[config.mk]
export PLATFORM = ihp-sg13g2
export DESIGN_NAME = decoder_scan
export DESIGN_NICKNAME = d
export VERILOG_FILES = /design/src/rtl/decoder_pkg.sv /design/src/rtl/decoder_dwell_timer.sv /design/src/rtl/decoder_scan.sv
export SDC_FILE = /design/constraint.sdc
export NUM_CORES = 1
export LEC_CHECK = 0
export ABC_AREA = 0
export BUFFER_PORTS_ARGS = -buffer_cell sg13g2_buf_1
export CAP_MARGIN = 40
export CORE_AREA = 20 20 83 86
export DETAILED_ROUTE_END_ITERATION = 8
export DIE_AREA = 0 0 103 106
export GPL_TIMING_DRIVEN = 1
export PLACE_DENSITY = 0.48
export SKIP_CTS_REPAIR_TIMING = 1
export SYNTH_ARGS = -nofsm -noshare
export SYNTH_HDL_FRONTEND = slang
export SYNTH_SLANG_ARGS = --single-unit
[constraint.sdc]
create_clock -name clk -period 0.8 [get_ports clk]
set_input_delay 0 -clock clk [delete_from_list [all_inputs] [get_ports clk]]
set_output_delay 0 -clock clk [all_outputs]
set_load 0.02 [all_outputs]
[src/rtl/decoder_pkg.sv]
// Shared FSM state encoding and mode constants for the decoder_scan slice.
package decoder_pkg;

  typedef enum logic [1:0] {
    IDLE   = 2'd0,
    DIRECT = 2'd1,
    SCAN   = 2'd2
  } state_t;

  localparam logic MODE_DIRECT = 1'b0;
  localparam logic MODE_SCAN   = 1'b1;

endpackage

[src/rtl/decoder_dwell_timer.sv]
// Dwell counter for scan mode: counts 0..DWELL-1 while run is high, tick marks the last cycle.
module decoder_dwell_timer #(
  parameter int DWELL = 4
) (
  input  logic clk,
  input  logic rst_n,
  input  logic clr,
  input  logic run,
  output logic tick
);

  localparam logic [15:0] TC = 16'(DWELL - 1);

  logic [15:0] cnt;

  assign tick = run & ~clr & (cnt == TC);

  always_ff @(posedge clk or negedge rst_n) begin
    if (!rst_n) begin
      cnt <= '0;
    end else if (clr) begin
      cnt <= '0;
    end else if (run) begin
      cnt <= tick ? '0 : cnt + 16'd1;
    end
  end

endmodule

[src/rtl/decoder_scan.sv]
// One-hot decoder with direct select and optional auto-scan.
// Scan mode, dwell timer and wrap pulse exist only when DECODER_SCAN_AUTO_EN is defined.
//
//   state  | meaning
//   IDLE   | en low: out forced to zero, idx held
//   DIRECT | out follows accepted sel, otherwise holds
//   SCAN   | idx advances every DWELL cycles, wrap on OUT_W-1 -> 0
module decoder_scan
  import decoder_pkg::*;
#(
  parameter  int SEL_W = 3,
  parameter  int DWELL = 4,
  localparam int OUT_W = 2 ** SEL_W
) (
  input  logic             clk,
  input  logic             rst_n,
  input  logic             en,
  input  logic             mode,
  input  logic             sel_valid,
  input  logic [SEL_W-1:0] sel,
  output logic             sel_ready,
  output logic [OUT_W-1:0] out,
  output logic [SEL_W-1:0] idx,
  output logic             wrap
);

  state_t           state;
  logic             mode_eff;
  logic             accept;
  logic             step;
  logic [SEL_W-1:0] idx_inc;

  function automatic logic [OUT_W-1:0] dec(input logic [SEL_W-1:0] i);
    logic [OUT_W-1:0] v;
    v    = '0;
    v[i] = 1'b1;
    return v;
  endfunction

`ifdef DECODER_SCAN_AUTO_EN
  logic run;
  logic wrap_q;

  assign mode_eff = mode;
  // Counter only runs once SCAN has been entered, so the first step lands DWELL cycles after entry.
  assign run      = en & (mode == MODE_SCAN) & (state == SCAN);

  decoder_dwell_timer #(
    .DWELL(DWELL)
  ) u_dwell (
    .clk  (clk),
    .rst_n(rst_n),
    .clr  (~run),
    .run  (run),
    .tick (step)
  );

  always_ff @(posedge clk or negedge rst_n) begin
    if (!rst_n) begin
      wrap_q <= 1'b0;
    end else begin
      wrap_q <= step & (&idx);
    end
  end

  assign wrap = wrap_q;
`else
  logic     unused_mode;
  logic     unused_state;
  localparam int unused_dwell = DWELL;

  assign mode_eff     = MODE_DIRECT;
  assign step         = 1'b0;
  assign wrap         = 1'b0;
  assign unused_mode  = mode;
  assign unused_state = ^state;
`endif

  assign sel_ready = en & (mode_eff == MODE_DIRECT);
  assign accept    = sel_valid & sel_ready;
  assign idx_inc   = idx + SEL_W'(1);

  always_ff @(posedge clk or negedge rst_n) begin
    if (!rst_n) begin
      state <= IDLE;
      out   <= '0;
      idx   <= '0;
    end else if (!en) begin
      state <= IDLE;
      out   <= '0;
    end else begin
      state <= (mode_eff == MODE_SCAN) ? SCAN : DIRECT;
      if (accept) begin
        idx <= sel;
        out <= dec(sel);
      end else if (step) begin
        idx <= idx_inc;
        out <= dec(idx_inc);
      end else begin
        out <= dec(idx);
      end
    end
  end

endmodule
[ihp-sg13g2_excerpts/config.mk]
# Some lines of ihp-sg13g2/config.mk
# The design's config.mk overrides what is set with ?=.
export DONT_USE_CELLS += \
sg13g2_lgcp_1 \
sg13g2_sighold \
sg13g2_slgcp_1 \
sg13g2_dfrbp_2
export CORE_MARGIN ?= 17.5
export PLACE_DENSITY ?= 0.65
export MIN_ROUTING_LAYER    ?= Metal2
export MAX_ROUTING_LAYER    ?= Metal5
[ihp-sg13g2_excerpts/tech.lef]
# Some lines of ihp-sg13g2/lef/sg13g2_tech.lef
LAYER Metal2
  TYPE ROUTING ;
  DIRECTION VERTICAL ;
  PITCH 0.48 ;
  WIDTH 0.20 ;
END Metal2
LAYER Metal3
  TYPE ROUTING ;
  DIRECTION HORIZONTAL ;
  PITCH 0.42 ;
  WIDTH 0.20 ;
END Metal3
LAYER Metal4
  TYPE ROUTING ;
  DIRECTION VERTICAL ;
  PITCH 0.48 ;
  WIDTH 0.20 ;
END Metal4
LAYER Metal5
  TYPE ROUTING ;
  DIRECTION HORIZONTAL ;
  PITCH 0.42 ;
  WIDTH 0.20 ;
END Metal5
# Some lines of ihp-sg13g2/lef/sg13g2_stdcell.lef
SITE CoreSite
  CLASS CORE ;
  SIZE 0.48 BY 3.78 ;
END CoreSite
[ihp-sg13g2_excerpts/setRC.tcl]
# Some lines of ihp-sg13g2/setRC.tcl
# kohm/um and pF/um, for estimates until the routed wires are extracted.
set_layer_rc -layer Metal2 -resistance 2.53519E-03 -capacitance 1.69121E-04
set_layer_rc -layer Metal3 -resistance 1.54329E-03 -capacitance 1.82832E-04
set_layer_rc -layer Metal4 -resistance 6.31424E-04 -capacitance 1.66454E-04
set_layer_rc -layer Metal5 -resistance 6.84051E-04 -capacitance 8.57431E-05
set_wire_rc -signal -resistance 2.07259E-03 -capacitance 1.73072E-04
set_wire_rc -clock -resistance 2.48603E-03 -capacitance 1.44812E-04
[ihp-sg13g2_excerpts/cells.lib]
/* Parts of the Liberty data used for synthesis and timing (excerpt, values as in the source).
   Cells: for some kinds of gate, the type with the most total area after synthesis of the first
   run. It also covers part of the worst setup path after synthesis of the first run. Delay tables
   are given for some arcs of that path, cut to the rows and columns near its slews and loads. Of an
   arc's conditions, only those that set its delay on the path are kept. Everything else is left
   out. */
/* ihp-sg13g2/lib/sg13g2_stdcell_typ_1p20V_25C.lib */
library (sg13g2_stdcell_typ_1p20V_25C) {
  delay_model : table_lookup;
  capacitive_load_unit (1,pf);
  leakage_power_unit : "1pW";
  time_unit : "1ns";
  voltage_unit : "1V";
  nom_temperature : 25;
  nom_voltage : 1.2;
  operating_conditions (sg13g2_stdcell_typ_1p20V_25C) {
    process : 1;
    temperature : 25;
    voltage : 1.2;
  }
  lu_table_template (TIMING_DELAY_7x7ds1) {
    variable_1 : input_net_transition;
    variable_2 : total_output_net_capacitance;
  }
  cell (sg13g2_buf_1) {
    area : 7.2576;
    cell_leakage_power : 110.317;
    pin (X) {
      direction : "output";
      function : "A";
      max_capacitance : 0.3;
    }
    pin (A) {
      direction : "input";
      capacitance : 0.00226339;
    }
  }
  cell (sg13g2_dfrbpq_1) {
    area : 48.9888;
    cell_leakage_power : 510.516;
    pin (Q) {
      direction : "output";
      function : "IQ";
      max_capacitance : 0.3;
      timing () {
        related_pin : "CLK";
        timing_sense : non_unate;
        timing_type : rising_edge;
        cell_rise (TIMING_DELAY_7x7ds1) {
          index_1 ("0.0186, 0.0966");
          index_2 ("0.001, 0.0234, 0.039");
          values ( \
            "0.156312, 0.221556, 0.264872", \
            "0.193883, 0.259702, 0.303134" \
          );
        }
      }
    }
    pin (CLK) {
      direction : "input";
      capacitance : 0.00276968;
    }
    pin (D) {
      direction : "input";
      capacitance : 0.00141962;
    }
    pin (RESET_B) {
      direction : "input";
      capacitance : 0.00508666;
    }
    ff (IQ,IQN) {
      clear : "RESET_B'";
      clocked_on : "CLK";
      next_state : "D";
    }
  }
  cell (sg13g2_mux2_2) {
    area : 19.9584;
    cell_leakage_power : 309.292;
    pin (X) {
      direction : "output";
      function : "(!S*A0)+(S*A1)";
      max_capacitance : 0.6;
    }
    pin (A0) {
      direction : "input";
      capacitance : 0.00277208;
    }
    pin (A1) {
      direction : "input";
      capacitance : 0.00287527;
    }
    pin (S) {
      direction : "input";
      capacitance : 0.00504218;
    }
  }
  cell (sg13g2_nand3_1) {
    area : 9.072;
    cell_leakage_power : 87.1848;
    pin (Y) {
      direction : "output";
      function : "!(A*B*C)";
      max_capacitance : 0.3;
    }
    pin (A) {
      direction : "input";
      capacitance : 0.00287977;
    }
    pin (B) {
      direction : "input";
      capacitance : 0.00300949;
    }
    pin (C) {
      direction : "input";
      capacitance : 0.00297917;
    }
  }
  cell (sg13g2_nand4_1) {
    area : 10.8864;
    pin (Y) {
      direction : "output";
      function : "!(A*B*C*D)";
      max_capacitance : 0.3;
      timing () {
        related_pin : "D";
        timing_sense : negative_unate;
        timing_type : combinational;
        cell_fall (TIMING_DELAY_7x7ds1) {
          index_1 ("0.0186, 0.0966, 0.174");
          index_2 ("0.001, 0.0234");
          values ( \
            "0.0829563, 0.26089", \
            "0.108794, 0.289985", \
            "0.1265, 0.313436" \
          );
        }
      }
    }
    pin (A) {
      direction : "input";
      capacitance : 0.00287103;
    }
    pin (B) {
      direction : "input";
      capacitance : 0.00301034;
    }
    pin (C) {
      direction : "input";
      capacitance : 0.00302907;
    }
    pin (D) {
      direction : "input";
      capacitance : 0.00299934;
    }
  }
  cell (sg13g2_nor2b_2) {
    area : 12.7008;
    pin (Y) {
      direction : "output";
      function : "!(A+!B_N)";
      max_capacitance : 0.6;
      timing () {
        related_pin : "B_N";
        timing_sense : positive_unate;
        timing_type : combinational;
        cell_rise (TIMING_DELAY_7x7ds1) {
          index_1 ("0.0966, 0.174");
          index_2 ("0.001, 0.0468, 0.078");
          values ( \
            "0.116584, 0.252127, 0.34221", \
            "0.14183, 0.278166, 0.368214" \
          );
        }
      }
    }
    pin (A) {
      direction : "input";
      capacitance : 0.00567165;
    }
    pin (B_N) {
      direction : "input";
      capacitance : 0.00268047;
    }
  }
  cell (sg13g2_o21ai_1) {
    area : 9.072;
    cell_leakage_power : 126.64;
    pin (Y) {
      direction : "output";
      function : "!((A1+A2)*B1)";
      max_capacitance : 0.3;
      timing () {
        related_pin : "B1";
        timing_sense : negative_unate;
        timing_type : combinational;
        when : "(!A1 * A2)";
        cell_rise (TIMING_DELAY_7x7ds1) {
          index_1 ("0.0186, 0.0966");
          index_2 ("0.001, 0.0234");
          values ( \
            "0.0262113, 0.103863", \
            "0.049992, 0.147256" \
          );
        }
      }
    }
    pin (A1) {
      direction : "input";
      capacitance : 0.00337155;
    }
    pin (A2) {
      direction : "input";
      capacitance : 0.0033406;
    }
    pin (B1) {
      direction : "input";
      capacitance : 0.00320963;
    }
  }
}
# Yosys cells after proc, flatten, opt, wreduce, memory -nomap -nowiden
# Cells that the tools add are included.
word_totals:
  word_cells: 17
  output_inout_bits: 13
  regBits: 11
classes:
  reduce_logical: 3
  muxes: 7
  n_bitwise: 1
  magnitude_cmp: 4
ops:
  columns: ["operator", "count"]
  rows:
  - ["8-bit two-way mux", 2]
  - ["3-bit by 4-bit < comparator with 1-bit output (second input constant)", 2]
  - ["1-bit demux with 3-bit select", 2]
  - ["3-bit by 1-bit greater-or-equal comparator with 1-bit output (second input constant)", 2]
  - ["3-bit two-way mux", 1]
  - ["1-bit logical AND", 2]
  - ["1-bit two-way mux", 2]
  - ["2-bit AND reduction", 1]
  - ["1-bit AND", 1]

# Depth between registers and ports, before layout
# Gate-level depths: netlist of the first run.
logic_depth:
  ltp_word: 6
  mapped_depth: 3
  ltp_nobuf: 3

# Worst setup path after synthesis of the first run
# Ideal clock, no wire load.
synth_timing:
  path_kind: "register -> register"
  from: "register idx[2]"
  to: "register out[7]"
  setup_ps: 133
  path_stages_with_launch: 4
  arrival_time_ps: 567
  period_less_slack_ps: 700
  required_time_ps: 667
  slack_ps: 100
  cell_sequence: "dfrbpq_1 > nor2b_2 > nand4_1 > o21ai_1"
synth_between:
  elab_chain_cells: 6
synth_lines:
  columns: ["element", "line_no", "text"]
  rows:
  - ["start, declared", "decoder_scan.sv:23", "output logic [SEL_W-1:0] idx,"]
  - ["start signal, assigned", "decoder_scan.sv:94", "idx <= sel;"]
  - ["start signal, assigned", "decoder_scan.sv:97", "idx <= idx_inc;"]
  - ["3-bit by 4-bit < comparator with 1-bit output (implied by the code) / 3-bit by 1-bit greater-or-equal comparator with 1-bit output (equally long branches)", "decoder_scan.sv:36", "v[i] = 1'b1;"]
  - ["1-bit logical AND (implied by the code)", "decoder_scan.sv:36", null]
  - ["1-bit two-way mux (implied by the code)", "decoder_scan.sv:36", null]
  - ["1-bit demux with 3-bit select *", "decoder_scan.sv:36", null]
  - ["8-bit two-way mux *", "decoder_scan.sv:93", "if (accept) begin"]
  - ["8-bit two-way mux *", "decoder_scan.sv:88", "end else if (!en) begin"]
  - ["end signal, assigned", "decoder_scan.sv:95", "out <= dec(sel);"]
  - ["end signal, assigned", "decoder_scan.sv:98", "out <= dec(idx_inc);"]
  - ["end signal, assigned", "decoder_scan.sv:100", "out <= dec(idx);"]
  - ["end, declared", "decoder_scan.sv:22", "output logic [OUT_W-1:0] out,"]
# Mark *: on every way between the ends. The rest lies on a longest branch, timed or not.
# A chain may end at the register's enable or synchronous reset.

# Worst setup path in the final report of the first run
# Ends and elaborated chain as after synthesis.

# Cells and area after synthesis of the first run, for the excerpt's cell types
synth_cells_by_type:
  columns: ["cell_type", "count", "total_area_um2"]
  rows:
  - ["dfrbpq_1", 11, 538.9]
  - ["o21ai_1", 8, 72.6]
  - ["nand3_1", 5, 45.4]
  - ["mux2_2", 2, 39.9]
  - ["nand4_1", 3, 32.7]
  - ["buf_1", 2, 14.5]
  - ["nor2b_2", 1, 12.7]
  - ["other types (10)", 14, 116.1]
  - ["total", 46, 872.7]

# Cell delays on the worst setup path before layout of the first run
# Ideal clock, no wire load.
synth_path_start:
  path_kind: "register -> register"
  launch_clk_at_ns: 0.0000
synth_arcs:
  columns: ["cell_type", "arc", "edge_in_out", "input_slew_ns", "load_cap_pF", "cell_delay_ns"]
  rows:
  - ["dfrbpq_1", "CLK to Q", "rise to rise", 0.0000, 0.0316, 0.2353]
  - ["nor2b_2", "B_N to Y", "rise to rise", 0.1360, 0.0124, 0.1634]
  - ["nand4_1", "D to Y", "rise to fall", 0.0711, 0.0031, 0.1174]
  - ["o21ai_1", "B1 to Y", "fall to rise", 0.0943, 0.0014, 0.0510]
synth_capture:
  arrival_time_ns: 0.5671
  required_time_ns: 0.6672
  slack_ns: 0.1001

==> results of run 1 <==
-- worst register-to-register path: stages, from the launching register on --
cell      delay (ns)
dfrbpq_1        0.24
nor2b_2         0.16
nand4_1         0.14
o21ai_1         0.06
-- sequential cells by signal, summed over array words and instances, names as in the netlist --
| register | cells |
|---|---|
| idx | 3 |
| out | 8 |
-- where the power goes --
part	internal, W	switching [W]	total (W)
sequential	0.000785	0.0000165	0.000801
combinational	0.0000541	0.0000880	0.000142
clock	0.0000786	0.000111	0.000190
total	0.000918	0.000216	0.00113
-- area by class of cell --
class | count | share of cell area
clock buffer | 3 | 0.0255
clock inverter | 1 | 0.00510
inverter | 1 | 0.00510
multi-input combinational | 31 | 0.287
sequential | 11 | 0.505
tie | 1 | 0.00680
timing repair buffer | 24 | 0.165
-- worst max path at each step --
| stage | startpoint | end | slack, ns |
|---|---|---|---|
| 3_3_place_gp | idx[2]$_DFFE_PN0P_ | out[7]$_DFF_PN0_ | 0.12 |
| 6_report | idx[2]$_DFFE_PN0P_ | out[7]$_DFF_PN0_ | 0.07 |
| 4_1_cts | idx[2]$_DFFE_PN0P_ | out[7]$_DFF_PN0_ | 0.07 |
| 5_1_grt | idx[2]$_DFFE_PN0P_ | out[7]$_DFF_PN0_ | 0.02 |
| 2_1_floorplan | idx[2]$_DFFE_PN0P_ | out[7]$_DFF_PN0_ | 0.10 |
| 3_5_place_dp | idx[2]$_DFFE_PN0P_ | out[7]$_DFF_PN0_ | 0.10 |
-- per-stage QoR --
| step | total power (W) | setup slack (ns) | hold WS, ns |
|---|---|---|---|
| 2_1_floorplan | 0.000893 | 0.100 | 0.0914 |
| 6_report | 0.00113 | 0.0678 | 0.0601 |
| 5_1_grt | 0.00118 | 0.0205 | 0.0622 |
| 4_1_cts | 0.00114 | 0.0739 | 0.0639 |
| 3_5_place_dp | 0.000961 | 0.102 | 0.223 |
| 3_3_place_gp | 0.000958 | 0.119 | 0.223 |
-- kinds of logic (layout without fill, tap and decap cells) --
family,count (synthesis),after routing,share of synthesized area
and+or+nand+nor,21,21,0.222
buffers and inverters,3,29,0.0229
other,1,1,0.00832
AOI/OAI and AO/OA,8,8,0.0832
muxes,2,2,0.0457
DFF,11,11,0.617
-- cell usage in the layout, fill, tap and decap left out --
master,Yosys,final
buf_1,2,23
dfrbpq_1,11,11
o21ai_1,8,8
nand3_1,5,5
nand2_1,4,4
buf_2,0,4
nand4_1,3,3
nand2b_1,2,2
inv_1,1,2
mux2_2,2,2
nand2_2,1,1
or2_2,1,1
nor2b_1,1,1
nor2b_2,1,1
nor2_1,1,1
or2_1,1,1
nor3_1,1,1
tielo,1,1
-- per-layer routing --
layer | vias to the layer above | global-route usage | part of all wire
Metal5 | - | 0 | 0
Metal2 | 176 | 0.0579 | 0.49
Metal4 | 0 | 0 | 0
Metal3 | 0 | 0.0434 | 0.51
Metal1 | 220 | - | -
==> impl_metrics.csv, run 1 <==
group,metric,value,unit
placed_design,dp_hpwl,1510,um
timing,drv_fanout,0,
timing,hold_viol,0,
setup_path,worstPathArrival,0.76,ns
floorplan,core_area,3770,um2
setup_path,critical_path_required,0.83,ns
logic_synthesis,synth.top_cell.area_share,0.617,
logic_synthesis,syn-mean-instance-area,19.0,um2
setup_path,crit_cells,3,
timing,min_period_over_period,0.915,
floorplan,row_count,16,
logic_synthesis,yosysTopAreaCell,"dfrbpq_1",
placed_design,dp.cells,68,
clock_network,clock_path_buffers,2,
logic_synthesis,syn_inst,46,
setup_path,rr_endpoint,"out[7]$_DFF_PN0_",
cells_and_area,fin_area,1070,um2
routing,ant_nets,0,
setup_path,critPathMaxStageDelay,0.24,ns
setup_path,path_max_fanout,5,
logic_synthesis,synthFlopType,"dfrbpq_1",
clock_network,cts_tree,"built",
timing,rsz0062_at_grt,"no",
clock_network,clock_latency,0.17,ns
clock_network,cts_made_buffers,3,
timing,fin_skew,0.00280,ns
setup_path,crit_buf_inv,0,
setup_path,cp-start-kind,"flip-flop",
min_path,min_path_type,"in2async",
setup_path,cp_slowest_cell,"dfrbpq_1",
power_and_ir_drop,p_leak,170,nW
power_and_ir_drop,ir_drop,0.00378,V
logic_synthesis,seq_area_frac_synth,0.617,
routing,drt-pass1-iter-count,4,
global_route,grtUsageTotal,0.0249,
cells_and_area,multi_input_comb_area,307,um2
clock_network,root_buffer,"buf_2",
setup_path,critPathKind,"reg2reg",
floorplan,fp.dieW,103,um
setup_path,r2r_cells,3,
setup_path,r2r_slack,0.07,ns
clock_network,clk_pin_slew,0.06,ns
run_status,status,"finished, final reports clean",
timing,fin_crit,0.732,ns
logic_synthesis,synth_common_cells,"11 x dfrbpq_1, 8 x o21ai_1, 5 x nand3_1",
cells_and_area,fillers,271,
power_and_ir_drop,p_per_area,1060,nW/um2
cells_and_area,post-route-util,0.283,
logic_synthesis,yosys-top-cells-area,"dfrbpq_1 62%, o21ai_1 8.3%, nand3_1 5.2%",
setup_path,cp-end-kind,"flip-flop",
clock_network,clock_sinks,11,
logic_synthesis,ys_ff_latch,11,
placed_design,placed_area,1030,um2
floorplan,initial_core_util,0.231,
routing,drt_iter0_markers,11,
cells_and_area,drive_above_1_share,0.125,
routing,vias_per_cell,5.50,
floorplan,die_area,10900,um2
logic_synthesis,ys.warnings.count,1,
placed_design,place.gp.congestion,0.502,
logic_synthesis,synth_nets,54,
logic_synthesis,netlist_area,873,um2
routing,drc,0,
cells_and_area,layout.nets,81,
cells_and_area,final-seq-area,539,um2
global_route,antenna_found_initial,0,
logic_synthesis,ys_types,17,
global_route,grt.overflow.total,0,
routing,num_vias,396,
setup_path,cp_top_family,"simple AND/OR/NAND/NOR gates",
cells_and_area,diodes,0,
timing,maxSlewHeadroom,0.903,
setup_path,crit_chain,"nor2b_2 > nand4_1 > o21ai_1",
clock_network,htreeDepth,1,
cells_and_area,area_delta_synth_final,22.2,%
timing,finalSetupViolCount,0,
routing,dr_wl_metal4,0,um
logic_synthesis,yosysMostFrequentCell,"dfrbpq_1",
global_route,grt_max_degree,9,
timing,tns,0,ns
timing,slew_viol_final,0,
routing,drt-metal2-wl,887,um
global_route,grt_pass1_wl,2840,um
timing,fmax,1.37,GHz
global_route,grt_pass1_vias,451,
floorplan,die_height,106,um
floorplan,ios,21,
placed_design,io_buffers,18,
timing,worst_slew_pin_slew,0.244,ns
flow_run,drv_cap,0,
floorplan,well_tap_count,0,
setup_path,worstReg2RegStart,"idx[2]$_DFFE_PN0P_",
cells_and_area,stdcell_count,72,
routing,wirelength,1810,um
routing,metal3_length,919,um
routing,wl_per_cell,25.1,um
(Power assumes the default switching activity.)
==> run 2: changes to the inputs <==
--- a/config.mk
+++ b/config.mk
@@ -5,14 +5,14 @@
 export SDC_FILE = /design/constraint.sdc
 export NUM_CORES = 1
 export LEC_CHECK = 0
-export ABC_AREA = 0
+export ABC_AREA = 1
 export BUFFER_PORTS_ARGS = -buffer_cell sg13g2_buf_1
 export CAP_MARGIN = 40
 export CORE_AREA = 20 20 83 86
 export DETAILED_ROUTE_END_ITERATION = 8
 export DIE_AREA = 0 0 103 106
 export GPL_TIMING_DRIVEN = 1
-export PLACE_DENSITY = 0.48
+export PLACE_DENSITY = 0.52
 export SKIP_CTS_REPAIR_TIMING = 1
 export SYNTH_ARGS = -nofsm -noshare
 export SYNTH_HDL_FRONTEND = slang
==> constraint.sdc (replaced) <==
create_clock -name clk -period 0.9 [get_ports clk]
set_input_delay 0 -clock clk [delete_from_list [all_inputs] [get_ports clk]]
set_output_delay 0 -clock clk [all_outputs]
set_load 0.02 [all_outputs]
==> run 2 against run 1 <==
  * Core utilization grew 2.5 points
  * Critical path depth increased by 2
  * Combinational power shrank 11%
  * Clock power down 14%
  * Final area is 8.7% higher
  * Sequential share of layout area shrank 4.0 points
  * Synthesized area grew 17%
  * Register-to-register slack improved by 0.13 ns
  * Critical endpoint is now out[3]$_DFF_PN0_
==> impl_metrics.csv, run 2 <==
group,metric,value,unit
run_status,status,"finished, final reports clean",
cells_and_area,top_regs,"out: 8 flops, idx: 3 flops",
clock_network,clock_path_buffers,2,
power_and_ir_drop,p_leak,163,nW
logic_synthesis,synth.top_cell.area_share,0.529,
setup_path,cp-end-kind,"flip-flop",
setup_path,worstPathArrival,0.75,ns
clock_network,clock_sinks,11,
routing,ant_nets,0,
floorplan,initial_core_util,0.270,
timing,fmax,1.42,GHz
logic_synthesis,seq_area_frac_synth,0.529,
placed_design,place.gp.congestion,0.507,
cells_and_area,largest_reg_flops,8,
cells_and_area,largest_register,"out",
routing,num_vias,469,
logic_synthesis,synth_common_cells,"13 x nor2_1, 11 x dfrbpq_1, 11 x inv_1",
clock_network,root_buffer,"buf_2",
floorplan,fp.dieW,103,um
global_route,grt_max_degree,9,
cells_and_area,drive_above_1_share,0.0761,
routing,drt-pass1-iter-count,4,
placed_design,io_buffers,18,
setup_path,critical_path_required,0.94,ns
cells_and_area,layout_commonest_cell,"buf_1",
timing,finalSetupViolCount,0,
floorplan,die_height,106,um
routing,wirelength,1750,um
timing,worst_slew_pin_slew,0.159,ns
global_route,grt_pass1_wl,2830,um
routing,vias_per_cell,5.10,
clock_network,clk_pin_slew,0.06,ns
timing,min_period_over_period,0.782,
clock_network,clock_latency,0.16,ns
timing,slew_viol_final,0,
timing,fin_skew,0.00199,ns
routing,drt_iter0_markers,31,
timing,fin_crit,0.704,ns
setup_path,path_max_fanout,6,
clock_network,cts_tree,"built",
min_path,min_path_type,"in2reg",
logic_synthesis,syn_inst,71,
placed_design,dp_hpwl,1480,um
power_and_ir_drop,finalPower,0.00100,W
floorplan,ios,21,
cells_and_area,mostFrequentLayoutCells,"19 x buf_1, 13 x nor2_1, 12 x inv_1",
logic_synthesis,synth_nets,79,
logic_synthesis,ys_ff_latch,11,
global_route,antenna_found_initial,0,
timing,rsz0062_at_grt,"no",
logic_synthesis,ys_types,14,
power_and_ir_drop,p_per_area,867,nW/um2
clock_network,htreeDepth,1,
timing,maxSlewHeadroom,0.936,
cells_and_area,fillers,275,
setup_path,cp-start-kind,"flip-flop",
logic_synthesis,synthFlopType,"dfrbpq_1",
timing,drv_fanout,0,
global_route,grt_pass1_vias,503,
power_and_ir_drop,ir_drop,0.00272,V
logic_synthesis,yosysMostFrequentCell,"nor2_1",
routing,drc,0,
flow_run,drv_cap,0,
clock_network,cts_made_buffers,3,
routing,wl_per_cell,19.0,um
logic_synthesis,yosys-top-cells-area,"dfrbpq_1 53%, nor2_1 9.3%, nand2_1 7.1%",
global_route,grtUsageTotal,0.0245,
global_route,grt.overflow.total,0,
timing,hold_viol,0,
floorplan,row_count,16,
logic_synthesis,syn-mean-instance-area,14.3,um2
setup_path,r2r_slack,0.20,ns
logic_synthesis,yosysTopAreaCell,"dfrbpq_1",
floorplan,well_tap_count,0,
floorplan,core_area,3770,um2
logic_synthesis,ys.warnings.count,1,
cells_and_area,diodes,0,
logic_synthesis,netlist_area,1020,um2
timing,tns,0,ns
cells_and_area,area_delta_synth_final,13.9,%
cells_and_area,layout.nets,101,
setup_path,critPathKind,"reg2reg",
floorplan,die_area,10900,um2
[run 2: path summary, 6_finish.rpt]
path,depth (start not counted),to,start
min reg2reg,2,out[1]$_DFF_PN0_,idx[0]$_DFFE_PN0P_
min,3,out[1]$_DFF_PN0_,sel[0]
max in group asynchronous,2,out[2]$_DFF_PN0_,rst_n
max,5,out[3]$_DFF_PN0_,idx[1]$_DFFE_PN0P_
max reg2reg,5,out[3]$_DFF_PN0_,idx[1]$_DFFE_PN0P_
min in group asynchronous,1,out[3]$_DFF_PN0_,rst_n
[run 2: cell type report]
| type | instances | area (um2) | share of cell area |
|---|---|---|---|
| sequential | 11 | 539 | 0.465 |
| multi-input combinational | 44 | 363 | 0.313 |
| timing repair buffer | 20 | 147 | 0.127 |
| clock inverter | 1 | 5.44 | 0.00469 |
| inverter | 12 | 70.8 | 0.0610 |
| clock buffer | 3 | 27.2 | 0.0235 |
| tie | 1 | 7.26 | 0.00626 |
[run 2: cell families (layout without fill, tap and decap cells)]
family / count (synthesis) / after routing / share of synthesized area
other cells: 1 / 1 / 0.00713
flops: 11 / 11 / 0.529
simple gates: 37 / 37 / 0.294
compound gates: 7 / 7 / 0.0624
buf+inv: 15 / 36 / 0.107
[run 2: metrics by stage]
| stage | std cells | utilization | area [um2] | hold WS (ns) | setup WS, ns |
|---|---|---|---|---|---|
| after CTS | 92 | 0.307 | 1160 | 0.0603 | 0.192 |
| after detailed placement | 88 | 0.299 | 1130 | 0.235 | 0.180 |
| after global placement | 88 | 0.299 | 1130 | 0.234 | 0.182 |
| after floorplan | 71 | - | 1020 | 0.0898 | 0.229 |
| after global routing | 92 | 0.307 | 1160 | 0.0525 | 0.107 |
| final | 92 | 0.307 | 1160 | 0.0591 | 0.196 |
[run 2: per-layer routing]
metal   GRT usage  routed length [um]  vias up
Metal1          -                   -      265
Metal2     0.0602                 899      204
Metal3     0.0405                 852        0
Metal4          0                   0        0
Metal5          0                   0        -
[run 2: power breakdown]
part	internal (W)	switching [W]
sequential	0.000698	0.0000153
combinational	0.0000446	0.0000826
clock	0.0000698	0.0000943
[run 2: worst max-delay path: stages, from the launching register on]
cell      delay, ns
dfrbpq_1       0.25
inv_1          0.05
nor2_1         0.08
nor2b_1        0.12
nor2_1         0.04
nor2b_1        0.05
==> run 3: changes to the inputs <==
==> constraint.sdc (replaced) <==
create_clock -name clk -period 0.8 [get_ports clk]
set_input_delay 0 -clock clk [delete_from_list [all_inputs] [get_ports clk]]
set_output_delay 0 -clock clk [all_outputs]
set_load 0.02 [all_outputs]
==> run 3 against run 2 <==
  * Worst setup slack got worse by 0.12 ns
  * Flip-flop and latch count unchanged
  * Hold slack got worse by 0.013 ns
==> impl_metrics.csv, run 3 (synthesis results as in run 2) <==
group,metric,value,unit
run_status,status,"finished, final reports clean",
timing,rsz0062_at_grt,"no",
placed_design,dp_slack,0.107,ns
floorplan,fp.dieW,103,um
power_and_ir_drop,ir_drop,0.00213,V
routing,wl_per_cell,19.3,um
cells_and_area,layout_commonest_cell,"buf_1",
cells_and_area,stdcell_count,93,
timing,fin_crit,0.727,ns
timing,maxSlewHeadroom,0.943,
floorplan,ios,21,
placed_design,place.gp.congestion,0.507,
floorplan,well_tap_count,0,
setup_path,cp_slowest_cell,"dfrbpq_1",
flow_run,drv_cap,0,
cells_and_area,area_delta_synth_final,14.8,%
cells_and_area,layout.nets,102,
clock_network,cts_made_buffers,3,
clock_network,clock_sinks,11,
clock_network,clk_pin_slew,0.06,ns
routing,num_vias,469,
cells_and_area,diodes,0,
routing,vias_per_cell,5.04,
power_and_ir_drop,finalPower,0.00114,W
timing,slew_viol_final,0,
setup_path,worstPathArrival,0.77,ns
routing,drt-pass1-iter-count,3,
global_route,grt.overflow.total,0,
setup_path,cp-start-kind,"flip-flop",
global_route,grt_pass1_vias,511,
power_and_ir_drop,switching_share,0.193,
setup_path,critPathKind,"reg2reg",
setup_path,cp-end-kind,"flip-flop",
floorplan,die_area,10900,um2
setup_path,crit_chain,"inv_1 > nor2_1 > nor2b_1 > nor2_1 > nor2b_1",
clock_network,clock_latency,0.16,ns
routing,drt_iter0_markers,14,
routing,wirelength,1800,um
timing,drv_fanout,0,
floorplan,row_count,16,
power_and_ir_drop,power_frac_seq,0.708,
clock_network,cts_tree,"built",
global_route,grt_max_degree,9,
power_and_ir_drop,share_comb_of_total_power,0.127,
placed_design,dp.cells,89,
cells_and_area,largest_reg_flops,8,
global_route,antenna_found_initial,0,
setup_path,path_max_fanout,6,
placed_design,dp_hpwl,1540,um
timing,fin_skew,0.00502,ns
clock_network,root_buffer,"buf_2",
cells_and_area,drive_above_1_share,0.0860,
cells_and_area,top_regs,"out: 8 flops, idx: 3 flops",
cells_and_area,largest_register,"out",
floorplan,core_area,3770,um2
min_path,min_path_type,"in2reg",
power_and_ir_drop,p_sw,0.000219,W
timing,tns,0,ns
timing,hold_viol,0,
placed_design,io_buffers,18,
floorplan,initial_core_util,0.270,
clock_network,clock_path_buffers,2,
global_route,grtUsageTotal,0.0260,
power_and_ir_drop,p_per_area,972,nW/um2
timing,min_period_over_period,0.909,
timing,finalSetupViolCount,0,
routing,ant_nets,0,
routing,drc,0,
power_and_ir_drop,clkPwrFrac,0.164,
floorplan,die_height,106,um
timing,fmax,1.37,GHz
timing,fin_ws,0.0727,ns
setup_path,critical_path_required,0.84,ns
clock_network,htreeDepth,1,
power_and_ir_drop,p_leak,163,nW
cells_and_area,mostFrequentLayoutCells,"20 x buf_1, 13 x nor2_1, 12 x inv_1",
setup_path,critPathMaxStageDelay,0.25,ns
timing,worst_slew_pin_slew,0.144,ns
global_route,grt_pass1_wl,3010,um
power_and_ir_drop,internal-power,0.000916,W
-- run 3: cell count changes in the layout (fill, tap and decap cells not counted) --
cell / previous run / this run
buf_1: 19 / 20
dfrbpq_1: 11 / 10
dfrbpq_2: 0 / 1
-- run 3: layout make-up --
cell class | instances | area (um2)
Fill cell | 268 | 2610
Sequential cell | 11 | 541
Multi-Input combinational cell | 44 | 363
Timing Repair Buffer | 21 | 154
Inverter | 12 | 70.8
Clock buffer | 3 | 27.2
Tie cell | 1 | 7.26
Clock inverter | 1 | 5.44
-- run 3: power by group through the flow --
stage,logic [W],registers (W),clock network (W)
3_5_place_dp,0.000147,0.000816,0
5_1_grt,0.000164,0.000806,0.000213
2_1_floorplan,0.0000745,0.000835,0
4_1_cts,0.000148,0.000802,0.000193
3_3_place_gp,0.000146,0.000815,0
6_report,0.000145,0.000804,0.000186
-- run 3: worst max-delay path: cells and delay by family (launching register included) --
kind | cells | cell delay (ns)
AND/OR/NAND/NOR | 4 | 0.30
buffers and inverters | 1 | 0.05
flip-flops | 1 | 0.25
-- run 3: path summary, 6_finish.rpt --
| path | startpoint | to | slack, ns | cells past startpoint |
|---|---|---|---|---|
| max | idx[2]$_DFFE_PN0P_ | out[5]$_DFF_PN0_ | 0.07 | 5 |
| min | sel[0] | out[1]$_DFF_PN0_ | 0.05 | 3 |
| min in group asynchronous | rst_n | out[3]$_DFF_PN0_ | 0.07 | 1 |
| min reg2reg | idx[1]$_DFFE_PN0P_ | idx[1]$_DFFE_PN0P_ | 0.34 | 2 |
| max in group asynchronous | rst_n | out[2]$_DFF_PN0_ | 0.54 | 2 |
| max reg2reg | idx[2]$_DFFE_PN0P_ | out[5]$_DFF_PN0_ | 0.07 | 5 |
-- run 3: per-stage QoR --
step | cell area (um2) | hold WS, ns | util
final | 1170 | 0.0460 | 0.310
after global routing | 1170 | 0.0475 | 0.310
after CTS | 1170 | 0.0550 | 0.309
after detailed placement | 1130 | 0.233 | 0.300
after global placement | 1130 | 0.234 | 0.300
after floorplan | 1020 | 0.0898 | -
-- run 3: per-layer routing --
| layer | global-route usage | wire [um] |
|---|---|---|
| Metal4 | 0 | 7 |
| Metal2 | 0.0630 | 936 |
| Metal5 | 0 | 0 |
| Metal3 | 0.0438 | 851 |
